===== src/rtl/shifter_pkg.sv =====
// Shared op encodings and legality check for the pipelined shifter.
package shifter_pkg;
  localparam logic [2:0] SHIFT_SLL  = 3'b000;
  localparam logic [2:0] SHIFT_SRL  = 3'b001;
  localparam logic [2:0] SHIFT_SRA  = 3'b010;
  localparam logic [2:0] SHIFT_ROTL = 3'b011;
  localparam logic [2:0] SHIFT_ROTR = 3'b100;

  function automatic logic is_legal_op(input logic [2:0] op);
    return op <= SHIFT_ROTR;
  endfunction
endpackage


===== src/rtl/shift_stage.sv =====
// Combinational slice applying mux levels HI down to LO; illegal ops pass data through.
// No latency or backpressure of its own; the enclosing pipeline registers the result.
module shift_stage
  import shifter_pkg::*;
#(
  parameter int WIDTH = 32,
  parameter int LO = 0,
  parameter int HI = 0,
  localparam int SHAMT_W = $clog2(WIDTH)
) (
  input  logic [WIDTH-1:0]   i_data,
  input  logic [SHAMT_W-1:0] i_shamt,
  input  logic [2:0]         i_op,
  input  logic               i_sign,
  output logic [WIDTH-1:0]   o_data
);
  localparam logic [WIDTH-1:0] ONES = '1;

  logic w_unused_shamt;
  assign w_unused_shamt = &{1'b0, i_shamt};

  always_comb begin
    o_data = i_data;
    if (is_legal_op(i_op)) begin
      for (int k = HI; k >= LO; k--) begin
        if (i_shamt[k]) begin
          case (i_op)
            SHIFT_SLL:  o_data = o_data << (1 << k);
            SHIFT_SRL:  o_data = o_data >> (1 << k);
            // the fill bit is the operand MSB captured at entry, not the current MSB
            SHIFT_SRA:  o_data = (o_data >> (1 << k)) | (i_sign ? ~(ONES >> (1 << k)) : '0);
            SHIFT_ROTL: o_data = (o_data << (1 << k)) | (o_data >> (WIDTH - (1 << k)));
            SHIFT_ROTR: o_data = (o_data >> (1 << k)) | (o_data << (WIDTH - (1 << k)));
            default:    o_data = i_data;
          endcase
        end
      end
    end
  end
endmodule


===== src/rtl/pipelined_shifter.sv =====
// Log-depth shift/rotate split into LATENCY registered stages; result LATENCY-1 edges after accept.
// Elastic valid/ready with bubble collapse; in_ready is combinational from out_ready, forced low on flush.
module pipelined_shifter
  import shifter_pkg::*;
#(
  parameter int WIDTH = 32,
  parameter int REG_EVERY = 2,
  parameter int TAG_W = 5,
  localparam int SHAMT_W = $clog2(WIDTH),
  localparam int LATENCY = (SHAMT_W + REG_EVERY - 1) / REG_EVERY
) (
  input  logic               clock,
  input  logic               reset_n,
  input  logic               flush,
  input  logic               in_valid,
  output logic               in_ready,
  input  logic [WIDTH-1:0]   in_data,
  input  logic [SHAMT_W-1:0] in_shamt,
  input  logic [2:0]         in_op,
  input  logic [TAG_W-1:0]   in_tag,
  output logic               out_valid,
  input  logic               out_ready,
  output logic [WIDTH-1:0]   out_data,
  output logic [TAG_W-1:0]   out_tag,
  output logic               out_illegal
);
  logic [WIDTH-1:0]   r_data  [LATENCY];
  logic [SHAMT_W-1:0] r_shamt [LATENCY];
  logic [2:0]         r_op    [LATENCY];
  logic [TAG_W-1:0]   r_tag   [LATENCY];
  logic [LATENCY-1:0] r_v, r_sign;

  logic [WIDTH-1:0]   w_src_data  [LATENCY];
  logic [WIDTH-1:0]   w_res_data  [LATENCY];
  logic [SHAMT_W-1:0] w_src_shamt [LATENCY];
  logic [2:0]         w_src_op    [LATENCY];
  logic [TAG_W-1:0]   w_src_tag   [LATENCY];
  logic [LATENCY-1:0] w_src_v, w_src_sign, w_ld;
  logic               w_chain;
  logic               w_unused_tail;

  // w_ld[s]: stage s register may capture this cycle (empty, or its content moves on)
  always_comb begin
    w_ld = '0;
    w_chain = ~r_v[LATENCY-1] | out_ready;
    for (int s = LATENCY - 1; s >= 0; s--) begin
      w_ld[s] = ~r_v[s] | w_chain;
      w_chain = w_ld[s];
    end
  end

  assign in_ready = w_ld[0] & ~flush;

  always_comb begin
    w_src_v        = '0;
    w_src_sign     = '0;
    w_src_v[0]     = in_valid & in_ready;
    w_src_data[0]  = in_data;
    w_src_shamt[0] = in_shamt;
    w_src_op[0]    = in_op;
    w_src_tag[0]   = in_tag;
    w_src_sign[0]  = in_data[WIDTH-1];
    for (int s = 1; s < LATENCY; s++) begin
      w_src_v[s]     = r_v[s-1];
      w_src_data[s]  = r_data[s-1];
      w_src_shamt[s] = r_shamt[s-1];
      w_src_op[s]    = r_op[s-1];
      w_src_tag[s]   = r_tag[s-1];
      w_src_sign[s]  = r_sign[s-1];
    end
  end

  for (genvar s = 0; s < LATENCY; s++) begin : g_stage
    localparam int HI = SHAMT_W - 1 - s * REG_EVERY;
    localparam int LO = (HI - REG_EVERY + 1 < 0) ? 0 : HI - REG_EVERY + 1;
    shift_stage #(.WIDTH(WIDTH), .LO(LO), .HI(HI)) u_stage (
      .i_data  (w_src_data[s]),
      .i_shamt (w_src_shamt[s]),
      .i_op    (w_src_op[s]),
      .i_sign  (w_src_sign[s]),
      .o_data  (w_res_data[s])
    );
  end

  always_ff @(posedge clock or negedge reset_n) begin
    if (!reset_n) begin
      r_v    <= '0;
      r_sign <= '0;
      for (int s = 0; s < LATENCY; s++) begin
        r_data[s]  <= '0;
        r_shamt[s] <= '0;
        r_op[s]    <= SHIFT_SLL;
        r_tag[s]   <= '0;
      end
    end else begin
      for (int s = 0; s < LATENCY; s++) begin
        if (w_ld[s]) begin
          r_v[s]     <= w_src_v[s];
          r_data[s]  <= w_res_data[s];
          r_shamt[s] <= w_src_shamt[s];
          r_op[s]    <= w_src_op[s];
          r_tag[s]   <= w_src_tag[s];
          r_sign[s]  <= w_src_sign[s];
        end
      end
      if (flush) r_v <= '0;
    end
  end

  assign out_valid   = r_v[LATENCY-1];
  assign out_data    = r_data[LATENCY-1];
  assign out_tag     = r_tag[LATENCY-1];
  assign out_illegal = ~is_legal_op(r_op[LATENCY-1]);

  assign w_unused_tail = &{1'b0, r_sign[LATENCY-1], r_shamt[LATENCY-1]};
endmodule


===== config.mk =====
export PLATFORM = asap7
export DESIGN_NAME = pipelined_shifter
export DESIGN_NICKNAME = d
export VERILOG_FILES = /design/src/rtl/shifter_pkg.sv /design/src/rtl/shift_stage.sv /design/src/rtl/pipelined_shifter.sv
export SDC_FILE = /design/constraint.sdc
export NUM_CORES = 1
export LEC_CHECK = 0
export ABC_CLOCK_PERIOD_IN_PS = 570
export BUFFER_PORTS_ARGS = -buffer_cell BUFx2_ASAP7_75t_R
export CAP_MARGIN = 10
export CORE_MARGIN = 1
export CORE_UTILIZATION = 45
export CORNER = WC
export DETAILED_ROUTE_END_ITERATION = 8
export GPL_TIMING_DRIVEN = 0
export HOLD_SLACK_MARGIN = 3.0
export PLACE_DENSITY = 0.65
export SKIP_CTS_REPAIR_TIMING = 1
export SYNTH_ARGS = -nofsm -noshare
export SYNTH_HDL_FRONTEND = slang
export SYNTH_SLANG_ARGS = --single-unit

===== constraint.sdc =====
# times in ps, capacitances in fF
create_clock -name clock -period 570 [get_ports clock]
set_input_delay 114 -clock clock [delete_from_list [all_inputs] [get_ports clock]]
set_output_delay 114 -clock clock [all_outputs]
set_load 1 [all_outputs]

# Word-level counts from Yosys, hierarchy flattened
# Cells that the tools add are included.
# classes
order_cmp	4
eq_ne	12
n_mux	24
n_bitwise	25
n_reduce_logical	7
# ops
cell	count
32-bit one-hot mux with 5 select lines	4
32-bit 2-to-1 mux	15
32-bit one-hot mux with 4 select lines	1
24-bit by 32-bit bitwise OR with 32-bit output	2
28-bit by 32-bit bitwise OR with 32-bit output	2
30-bit by 32-bit bitwise OR with 32-bit output	2
31-bit by 32-bit bitwise OR with 32-bit output	2
16-bit by 32-bit bitwise OR with 32-bit output	1
32-bit by 1-bit bitwise OR with 32-bit output	1
32-bit by 16-bit bitwise OR with 32-bit output	1
32-bit by 2-bit bitwise OR with 32-bit output	1
32-bit by 4-bit bitwise OR with 32-bit output	1
32-bit by 8-bit bitwise OR with 32-bit output	1
3-bit by 2-bit == test with 1-bit output, second input constant	6
3-bit less-or-equal comparator, second input constant	4
3-bit by 1-bit == test with 1-bit output, second input constant	3
3-bit == test, second input constant	3
3-bit zero test	3
2-bit nonzero test	3
1-bit NOT	5
1-bit bitwise OR	4
1-bit 2-to-1 mux	3
3-bit 2-to-1 mux	1
1-bit bitwise AND	2
2-bit OR reduction	1
# totals
regBits	129
input_bits	50
out_inout_bits	40
word_cells	88

# Depth between registers and ports, before layout
# Gate-level depths: netlist of the first run.
# logic_depth
ltp_word	9
mapped_depth	10
depth_no_buf	6

# Cells and area by module
# From an unflattened synthesis of the first run, not the netlist that was laid out.
# hier_totals
hier_cells	1486
hier_area_um2	176.505
# modules_own_cells
mod	instances	cells_per_inst	area_each_um2	seq_area_each_um2
pipelined_shifter	1	598	86.547	51.176
shift_stage at g_stage[1].u_stage	1	388	38.870	0.000
shift_stage at g_stage[0].u_stage	1	367	37.646	0.000
shift_stage at g_stage[2].u_stage	1	133	13.443	0.000

# Worst setup path before layout of the first run
# Ideal clock, no wire load.
# synth_path
kind	input -> output
startpoint	input out_ready
endpoint	output in_ready
arrival_time_ps	391.4
required_time_ps	456.0
slack_ps	64.6
cell_stages	6
path_buffers	3
path_cell_list	OR3x1 -> BUFx2 -> OR2x2 -> BUFx2 -> BUFx2 -> AND2x2
# synth_between
elab_chain_cells	5
# synth_lines
element	line_no	source
start: declaration	pipelined_shifter.sv:22	input logic out_ready,
1-bit bitwise OR	pipelined_shifter.sv:45	w_chain = ~r_v[LATENCY-1] | out_ready;
1-bit bitwise OR (3 in a row)	pipelined_shifter.sv:47	w_ld[s] = ~r_v[s] | w_chain;
1-bit bitwise AND	pipelined_shifter.sv:52	assign in_ready = w_ld[0] & ~flush;
end: declaration	pipelined_shifter.sv:16	output logic in_ready,
# No other way between the ends.

# Worst setup path in the final report of the first run
# layout_path
startpoint	register r_v[2]
endpoint	output in_ready
# layout_between
elab_chain_cells	6
# layout_lines
element	line_no	source
start: declaration	pipelined_shifter.sv:31	logic [LATENCY-1:0] r_v, r_sign;
start signal: indexed assignment	pipelined_shifter.sv:98	r_v[s] <= w_src_v[s];
1-bit NOT (*)	pipelined_shifter.sv:45, pipelined_shifter.sv:47	
1-bit bitwise OR	pipelined_shifter.sv:45	
1-bit bitwise OR (*) (3 in a row)	pipelined_shifter.sv:47	
1-bit bitwise AND (*)	pipelined_shifter.sv:52	
# Every way passes the cells marked *; elsewhere a longest branch is shown, timed or not.

==> flow_summary.yaml, run 1 <==
status:
  outcome: "finished clean"
timing:
  fmax_mhz: 1770
  timing.final.setup_violations: 0
  fin_crit_sh_pct: 99.3
  worst_slew_pin_slew_ps: 152
  final.setup.worst_slack_ps: 4.16
  tns_ps: 0
  finalHoldViolCount: 0
  slew_headroom_pct: 52.5
  clock-skew-final_ps: 11.7
  finalMaxSlewViolations: 0
  grt_setup_unrepaired: "yes"
  fin_crit_ps: 566
finish:
  drive_gt1_share_pct: 38.7
  synthesis_to_finish_area_growth_pct: 13.9
  final_nets: 1610
  post_route_cell_area_um2: 190
  num-fill-cells: 2061
  final_cells: 1713
  num_antenna_cells: 0
synth:
  synth.top_cells.by_area: "DFFASRHQNx1_ASAP7_75t_R, OA21x2_ASAP7_75t_R, AO221x1_ASAP7_75t_R, AO21x1_ASAP7_75t_R, BUFx2_ASAP7_75t_R"
  yosys.area.top_type: "DFFASRHQNx1_ASAP7_75t_R"
  number_of_instances_in_the_synthesized_netlist: 1313
  netlist_area_um2: 167
  ys_seq_area_share_pct: 29.3
  synth-async-reset-ratio_pct: 100
  synth.avg_cell_area_um2: 0.127
  synth_ff_type: "DFFASRHQNx1_ASAP7_75t_R"
  synthMostInstantiatedCell: "OA21x2_ASAP7_75t_R"
  synth_common_cells: "OA21x2_ASAP7_75t_R, DFFASRHQNx1_ASAP7_75t_R, BUFx2_ASAP7_75t_R, AO21x1_ASAP7_75t_R, INVx1_ASAP7_75t_R"
  number_of_warnings_reported_in_the_yosys_synthesis_log: 1
  yosys_register_bits: 129
  synth_cell_type_count: 37
  synth_top_area_share_pct: 29.3
floorplanning:
  dieArea_um2: 451
  fp-row-count: 70
  fp.dieW_um: 21.2
  die_h_um: 21.2
  core_area_um2: 362
  io_pins: 90
  start_util_pct: 46.0
route:
  drtPass1Iterations: 4
  routedWlPerCell_um: 2.73
  drt-initial-drc-count: 490
  route.final.wire_length_um: 4690
  number_of_vias_per_cell: 8.44
  drt.antenna.violating_nets: 0
  via_count: 14500
  detail_route.drc_violations: 0
clock_tree:
  clk_transition_reported_paths_ps: 25
  cts_tree: "done"
  clock-sinks: 129
  num_cts_buffers: 17
  clkLatencyLatePin_ps: 130
  htree_levels: 4
  cts_root_buffer: "BUFx4_ASAP7_75t_R"
  ctsLongestPathBuffers: 2
critical_path:
  worstSetupPathType: "reg -> out"
  cp_data_arrival_time_ps: 452
  timing.critical_path.required_ps: 456
  startpoint_type: "flop"
  crit_end_category: "output port"
  worst-path-max-fanout: 5
placed_design:
  postPlaceCellArea_um2: 183
  port-buffer-count: 86
  numPlacedInstances: 1669
  globalplace.congestion: 0.638
  detailed_place_hpwl_um: 3830
  dp_worst_setup_slack_ps: -46.5
flow_run:
  drv.max_cap_violation_count: 0
global_routing:
  all_layer_gr_usage_pct: 12.3
  maximum_number_of_pins_on_one_net_before_global_route_repair: 54
  grt_first_pass_wirelength_um: 7070
  gr-total-overflow: 0
  grt_pass1_vias: 12600
pwr:
  power.density_nw_per_um2: 3930
  p_leak_nw: 1820
  peakVddDrop_mv: 1.41
min_path:
  min_path_type: "in -> async"
path summary, 6_finish.rpt:
path	depth (start not counted)	endpoint	slack (ps)	startpoint
worst max-delay path	6	in_ready	4	r_v[2]$_DFFE_PN0P_
worst min-delay path	2	out_tag[1]$_DFFE_PN0P_	10	reset_n
worst max register to register	7	r_data[46]$_DFFE_PN0P_	38	r_op[6]$_DFFE_PN0P_
worst min register to register	1	out_data[0]$_DFFE_PN0P_	83	out_data[0]$_DFFE_PN0P_
max in group asynchronous	4	out_data[13]$_DFFE_PN0P_	371	reset_n
min in group clock	2	r_tag[12]$_DFFE_PN0P_	14	in_tag[2]
power by group:
group	switching [mW]	internal (mW)	total, mW	leakage [nW]
logic	0.143	0.139	0.283	1390
registers	0.0303	0.216	0.247	322
clock network	0.0893	0.127	0.216	101
total	0.262	0.482	0.746	1820
cells by family (layout without fill, tap and decap cells):
kind of cell             after synthesis  in the layout  share of synthesized area, %
other                                  1            129                        0.0262
flip-flops                           129            129                          29.3
XOR/XNOR                               5              5                         0.481
AND/OR/NAND/NOR                      278            278                          14.7
buffers and inverters                259            391                          9.87
AO/OA/AOI/OAI                        636            636                          45.2
adder cells (fa/ha/maj)                5              5                         0.394
area by class of cell:
type                    count  area [µm²]  area share, %
clock inverters            10       0.889          0.469
clock buffers              22        4.23           2.23
plain buffers             148        11.8           6.22
repair buffers            101        8.00           4.22
tie cells                 129        5.64           2.97
well taps                 140        4.08           2.15
flip-flops and latches    129        48.9           25.8
inverters                 110        4.83           2.54
multi-input cells         924         101           53.4
worst max-delay path, cell delays in order (launching register included):
cell                     delay, ps
DFFASRHQNx1_ASAP7_75t_R        105
OR3x1_ASAP7_75t_R               57
BUFx6f_ASAP7_75t_R              32
OR2x6_ASAP7_75t_R               45
BUFx12f_ASAP7_75t_R             30
AND2x4_ASAP7_75t_R              27
BUFx6f_ASAP7_75t_R              24
flip-flops by register name, summed over array words and instances, names as in the netlist:
| signal | flops |
|---|---|
| r_sign | 2 |
| r_tag | 10 |
| r_op | 9 |
| r_v | 3 |
| out_data | 32 |
| r_data | 64 |
| r_shamt | 4 |
| out_tag | 5 |
routing by layer:
layer  vias up  wire length [µm]  share of wire, %  global-route usage (%)
M1        5271                 -                 -                       -
M2        7926              1650                35                    27.2
M3        1099              2420                52                    26.8
M4         162               453               9.7                    2.55
M5           2               157               3.4                    3.17
M6           2                 0                 0                       0
M7           -                 1             0.021                       0
metrics by stage:
step	hold slack (ps)	utilization [%]	power, mW
floorplan	79.2	-	0.465
CTS	-9.25	52.0	0.745
global route	5.59	52.4	0.771
detailed placement	84.6	50.6	0.530
global placement	83.9	50.4	0.527
finish	9.55	52.4	0.746
placed cells by master, fill, tap and decap left out, types with 57 or more instances in the layout:
master and n:
AO221x1_ASAP7_75t_R 71, DFFASRHQNx1_ASAP7_75t_R 129, AND3x1_ASAP7_75t_R 76, TIEHIx1_ASAP7_75t_R 129
OA21x2_ASAP7_75t_R 135, BUFx2_ASAP7_75t_R 218, AO32x1_ASAP7_75t_R 57, AND2x2_ASAP7_75t_R 77
AO21x1_ASAP7_75t_R 116, INVx1_ASAP7_75t_R 109
(Power assumes the default switching activity.)
==> inputs of run 2 (changes only) <==
--- a/config.mk
+++ b/config.mk
@@ -9,4 +9,6 @@
 export BUFFER_PORTS_ARGS = -buffer_cell BUFx2_ASAP7_75t_R
 export CAP_MARGIN = 10
+export CELL_PAD_IN_SITES_DETAIL_PLACEMENT = 0
+export CELL_PAD_IN_SITES_GLOBAL_PLACEMENT = 1
 export CORE_MARGIN = 1
 export CORE_UTILIZATION = 45
@@ -15,5 +17,5 @@
 export GPL_TIMING_DRIVEN = 0
 export HOLD_SLACK_MARGIN = 3.0
-export PLACE_DENSITY = 0.65
+export PLACE_DENSITY = 0.78
 export SKIP_CTS_REPAIR_TIMING = 1
 export SYNTH_ARGS = -nofsm -noshare
==> constraint.sdc (replaced) <==
# times in ps, capacitances in fF
create_clock -name clock -period 570 [get_ports clock]
set_input_delay 28.5 -clock clock [delete_from_list [all_inputs] [get_ports clock]]
set_output_delay 28.5 -clock clock [all_outputs]
set_load 1 [all_outputs]
==> run 2 against run 1 <==
Compared with the run above:
- utilization is 1.7 points higher
- count of clock-buffer cells in the layout down 1
- register-to-register slack lost 2 ps
- clock skew is 2.5 ps lower
- power increased by 2.2%
- final cell count is 4.5% higher
- worst hold slack got worse by 4.7 ps
- die area did not move
- non-clock buffer count up 77
- fmax is 4.6% higher
==> flow_summary.yaml, run 2 (same netlist as run 1, synthesis figures left out) <==
timing:
  clock-skew-final_ps: 9.21
  finalHoldViolCount: 0
  worst_slew_pin_slew_ps: 141
  grt_setup_unrepaired: "no"
  fmax_mhz: 1850
  slew_headroom_pct: 55.9
  fin_crit_sh_pct: 94.9
  finalMaxSlewViolations: 0
  fin_crit_ps: 541
  fin_worst_hold_slack_ps: 4.88
  timing.final.setup_violations: 0
placed_design:
  postPlaceCellArea_um2: 183
  port-buffer-count: 86
  globalplace.congestion: 0.633
  detailed_place_hpwl_um: 3910
route:
  wl_m3_um: 2590
  routed-wl-m4_um: 422
  drt.antenna.violating_nets: 0
  drt-initial-drc-count: 442
  detail_route.drc_violations: 0
  routedLengthm2_um: 1690
  number_of_vias_per_cell: 8.21
  routedWlPerCell_um: 2.70
  via_count: 14700
  route.final.wire_length_um: 4840
  drtPass1Iterations: 4
floorplanning:
  io_pins: 90
  dieArea_um2: 451
  die_h_um: 21.2
  fp.dieW_um: 21.2
  fp-row-count: 70
  start_util_pct: 46.0
  core_area_um2: 362
critical_path:
  crit_path_start: "r_v[1]$_DFFE_PN0P_"
  crit_end_category: "output port"
  worst-path-max-fanout: 19
  worstSetupPathType: "reg -> out"
  crit_path_max_cell_delay_ps: 102
  cp_data_arrival_time_ps: 513
  timing.critical_path.required_ps: 542
  crit-reg2reg-launch: "r_op[6]$_DFFE_PN0P_"
  startpoint_type: "flop"
  worst_path_most_repeated_cell: "BUFx2_ASAP7_75t_R"
  critical_path.cell_chain: "OR3x1, BUFx2, OR2x2, BUFx6f, AND2x2, BUFx2"
  critPathSlowestCell: "DFFASRHQNx1_ASAP7_75t_R"
status:
  outcome: "finished clean"
min_path:
  hold_path.startpoint: "out_ready"
  min_path_type: "in -> reg"
global_routing:
  grt_pass1_vias: 12500
  all_layer_gr_usage_pct: 12.5
  grt_first_pass_wirelength_um: 7130
  gr-total-overflow: 0
  maximum_number_of_pins_on_one_net_before_global_route_repair: 49
clock_tree:
  htree_levels: 4
  num_cts_buffers: 17
  ctsLongestPathBuffers: 2
  cts_tree: "done"
  clkLatencyLatePin_ps: 127
  cts_root_buffer: "BUFx4_ASAP7_75t_R"
  clock-sinks: 129
  clk_transition_reported_paths_ps: 24
finish:
  largest_register_ffs: 64
  largest_register: "r_data"
  final_nets: 1687
  post_route_cell_area_um2: 196
  final_common_cell: "BUFx2_ASAP7_75t_R"
  mostFrequentLayoutCells: "BUFx2_ASAP7_75t_R, OA21x2_ASAP7_75t_R, DFFASRHQNx1_ASAP7_75t_R, TIEHIx1_ASAP7_75t_R, AO21x1_ASAP7_75t_R"
  num_antenna_cells: 0
  drive_gt1_share_pct: 41.5
  synthesis_to_finish_area_growth_pct: 17.5
pwr:
  power.density_nw_per_um2: 3900
  fin_total_pwr_mw: 0.763
  p_leak_nw: 1880
  peakVddDrop_mv: 1.44
flow_run:
  drv.max_cap_violation_count: 0
## run 2: changes by cell type in the layout (fill, tap and decap cells not counted), moves of 2 or more
cell,previous run,this run
INVx5_ASAP7_75t_R,0,4
INVx3_ASAP7_75t_R,3,1
CKINVDCx5p33_ASAP7_75t_R,0,2
BUFx2_ASAP7_75t_R,218,295
INVx4_ASAP7_75t_R,5,2
## run 2: power breakdown
group / leakage [nW] / total (mW) / switching, mW / internal (mW)
Combinational: 1460 / 0.292 / 0.145 / 0.145
Clock: 105 / 0.224 / 0.0961 / 0.128
Sequential: 322 / 0.247 / 0.0303 / 0.216
Total: 1880 / 0.763 / 0.272 / 0.489
## run 2: path summary, 6_finish.rpt
| path | endpoint | slack (ps) | cells after the start |
|---|---|---|---|
| setup / recovery | in_ready | 29 | 6 |
| hold / removal | out_data[1]$_DFFE_PN0P_ | 5 | 4 |
| setup reg to reg | r_data[61]$_DFFE_PN0P_ | 36 | 8 |
| hold reg to reg | out_data[0]$_DFFE_PN0P_ | 83 | 1 |
| max in group asynchronous | out_data[14]$_DFFE_PN0P_ | 439 | 7 |
| min in group asynchronous | r_tag[13]$_DFFE_PN0P_ | 22 | 6 |
## run 2: critical path: cells and delay by family (launching register included)
family                 cells  cell delay, ps
and+or+nand+nor            3             152
DFF                        1             102
buffers and inverters      3             129
## run 2: through the flow
step	std cells	worst slack [ps]	TNS (ps)	utilization (%)
2_1_floorplan	1441	110	0	-
3_3_place_gp	1667	57.5	0	50.4
3_5_place_dp	1669	56.0	0	50.6
4_1_cts	1701	-63.5	-63.5	52.2
5_1_grt	1790	11.7	0	54.0
6_report	1790	29.0	0	54.0
## run 2: area by class of cell
class	instances	area (µm²)
tap	140	4.08
fill	2064	167
clock inverter	11	1.53
inverter	110	4.83
buffer	148	11.6
sequential	129	48.9
tie	129	5.64
timing repair buffer	178	13.8
clock buffer	21	4.16
multi-input combinational	924	101
## run 2: layer usage
metal | share of wire [%] | track usage [%]
M7 | 0 | 0
M3 | 54 | 28.2
M5 | 2.6 | 2.83
M2 | 35 | 27.2
M6 | 0.062 | 0
M4 | 8.7 | 2.10
==> inputs of run 3 (changes only) <==
- CORE_UTILIZATION: 45 -> 49
- PLACE_DENSITY: 0.78 -> 0.84
==> run 3 against run 2 <==
Compared with the run above:
- first-iteration DRC count increased by 32%
- non-clock buffer count grew 3
- critical path depth unchanged
- cell area decreased by 0.31%
- sequential power about the same
- combinational power barely moved
- critical path type unchanged
- largest cell class unchanged
==> flow_summary.yaml, run 3 (same netlist as run 1, synthesis figures left out) <==
status:
  outcome: "finished clean"
clock_tree:
  cts_tree: "done"
  cts_root_buffer: "BUFx4_ASAP7_75t_R"
  clk_transition_reported_paths_ps: 22
  clock-sinks: 129
  num_cts_buffers: 17
  clkLatencyLatePin_ps: 127
  ctsLongestPathBuffers: 2
  htree_levels: 4
finish:
  mostFrequentLayoutCells: "BUFx2_ASAP7_75t_R, OA21x2_ASAP7_75t_R, DFFASRHQNx1_ASAP7_75t_R, TIEHIx1_ASAP7_75t_R, AO21x1_ASAP7_75t_R"
  final_common_cell: "BUFx2_ASAP7_75t_R"
  largest_register: "r_data"
  num_antenna_cells: 0
  synthesis_to_finish_area_growth_pct: 17.1
  final_nets: 1690
  largest_register_ffs: 64
  final_core_utilization_pct: 57.7
  drive_gt1_share_pct: 41.6
floorplanning:
  fp.dieW_um: 20.4
  io_pins: 90
  core_area_um2: 338
  dieArea_um2: 418
  start_util_pct: 49.3
  die_h_um: 20.4
  fp-row-count: 68
route:
  number_of_vias_per_cell: 8.23
  drt.antenna.violating_nets: 0
  drtPass1Iterations: 4
  route.final.wire_length_um: 4670
  drt-initial-drc-count: 582
  detail_route.drc_violations: 0
  routedWlPerCell_um: 2.61
  via_count: 14700
timing:
  grt_setup_unrepaired: "no"
  fmax_mhz: 1820
  finalHoldViolCount: 0
  tns_ps: 0
  slew_headroom_pct: 58.5
  clock-skew-final_ps: 8.98
  timing.final.setup_violations: 0
  fin_crit_sh_pct: 96.3
  fin_worst_hold_slack_ps: 9.31
  final.setup.worst_slack_ps: 21.1
  fin_crit_ps: 549
  finalMaxSlewViolations: 0
  worst_slew_pin_slew_ps: 133
pwr:
  peakVddDrop_mv: 1.78
  internal_power_mw: 0.480
  combinationalPowerShare_pct: 39.0
  p_leak_nw: 1880
  switching_share_pct: 35.4
  seqPwrFrac_pct: 33.1
  power.density_nw_per_um2: 3820
  netsw_mw: 0.264
  power.share.clock_pct: 27.9
critical_path:
  crit-reg2reg-launch: "r_op[6]$_DFFE_PN0P_"
  timing.rr.end: "r_data[61]$_DFFE_PN0P_"
  crit_path_max_cell_delay_ps: 107
  rr_worst_depth: 8
  crit_end_category: "output port"
  worst-path-max-fanout: 19
  rrSetupSlack_ps: 44
  critPathBufInv: 3
  startpoint_type: "flop"
  worstSetupPathType: "reg -> out"
  cp_top_family: "simple AND/OR/NAND/NOR gates"
  critical_path.cell_chain: "OR3x1, BUFx2, OR2x2, BUFx6f, AND2x2, BUFx2"
  cp_data_arrival_time_ps: 520
  critPathSlowestCell: "DFFASRHQNx1_ASAP7_75t_R"
  worst_path_most_repeated_cell: "BUFx2_ASAP7_75t_R"
  timing.critical_path.required_ps: 542
placed_design:
  port-buffer-count: 86
  dp_worst_setup_slack_ps: 61.1
  globalplace.congestion: 0.641
  detailed_place_hpwl_um: 3750
global_routing:
  gr-total-overflow: 0
  all_layer_gr_usage_pct: 13.3
  grt_pass1_vias: 12500
  grt_first_pass_wirelength_um: 6920
  maximum_number_of_pins_on_one_net_before_global_route_repair: 47
flow_run:
  drv.max_cap_violation_count: 0
min_path:
  min_path_type: "in -> reg"
  min_to: "r_data[67]$_DFFE_PN0P_"
  hold_path.startpoint: "in_data[3]"
  worst_hold_path.num_cells: 4
-- run 3: changes by cell type in the layout (fill, tap and decap cells not counted) --
| cell | previous run | this run |
|---|---|---|
| INVx5_ASAP7_75t_R | 4 | 1 |
| CKINVDCx5p33_ASAP7_75t_R | 2 | 0 |
| BUFx6f_ASAP7_75t_R | 7 | 6 |
| BUFx16f_ASAP7_75t_R | 1 | 2 |
| INVx3_ASAP7_75t_R | 1 | 4 |
| BUFx2_ASAP7_75t_R | 295 | 300 |
| BUFx5_ASAP7_75t_R | 0 | 1 |
| BUFx8_ASAP7_75t_R | 2 | 1 |
| BUFx10_ASAP7_75t_R | 19 | 17 |
| INVx4_ASAP7_75t_R | 2 | 4 |
-- run 3: final cells by class --
type,count,area [µm²]
plain buffers,148,11.6
clock buffers,21,3.89
clock inverters,11,0.977
fillers,1884,143
inverters,110,4.83
multi-input cells,924,101
flip-flops and latches,129,48.9
well taps,136,3.97
tie cells,129,5.64
repair buffers,181,14.1
-- run 3: metal layers --
| metal | wire length, µm | part of all wire [%] | vias up | track usage [%] |
|---|---|---|---|---|
| M7 | 0 | 0 | - | 0 |
| M6 | 0 | 0 | 0 | 0 |
| M5 | 159 | 3.4 | 0 | 3.46 |
| M4 | 480 | 10 | 151 | 2.62 |
| M3 | 2480 | 53 | 1105 | 29.4 |
| M2 | 1550 | 33 | 8029 | 28.9 |
| M1 | - | - | 5431 | - |
-- run 3: worst max-delay path by stage --
stage                         from                     end  cells after the start
2_1_floorplan  r_op[6]$_DFFE_PN0P_  r_data[61]$_DFFE_PN0P_                      8
3_3_place_gp   r_op[6]$_DFFE_PN0P_  r_data[61]$_DFFE_PN0P_                      8
3_5_place_dp   r_op[6]$_DFFE_PN0P_  r_data[42]$_DFFE_PN0P_                      7
4_1_cts         r_v[1]$_DFFE_PN0P_                in_ready                      7
5_1_grt         r_v[1]$_DFFE_PN0P_                in_ready                      6
6_report        r_v[1]$_DFFE_PN0P_                in_ready                      6
-- run 3: worst min-delay path, cell delays in order --
cell                delay (ps)
BUFx2_ASAP7_75t_R           23
BUFx2_ASAP7_75t_R           37
OA21x2_ASAP7_75t_R          38
AO22x1_ASAP7_75t_R          28
-- run 3: power groups by stage --
stage | sequential [mW] | combinational, mW | clock (mW)
after floorplan | 0.243 | 0.221 | 0
after global placement | 0.250 | 0.275 | 0
after detailed placement | 0.250 | 0.279 | 0
after CTS | 0.246 | 0.279 | 0.210
after global routing | 0.248 | 0.304 | 0.218
final | 0.247 | 0.291 | 0.208
-- run 3: stage by stage --
step	power (mW)	area (µm²)	instances
6_report	0.745	195	1789
4_1_cts	0.735	188	1698
3_5_place_dp	0.529	184	1666
2_1_floorplan	0.465	172	1441
5_1_grt	0.770	195	1789
3_3_place_gp	0.526	182	1663
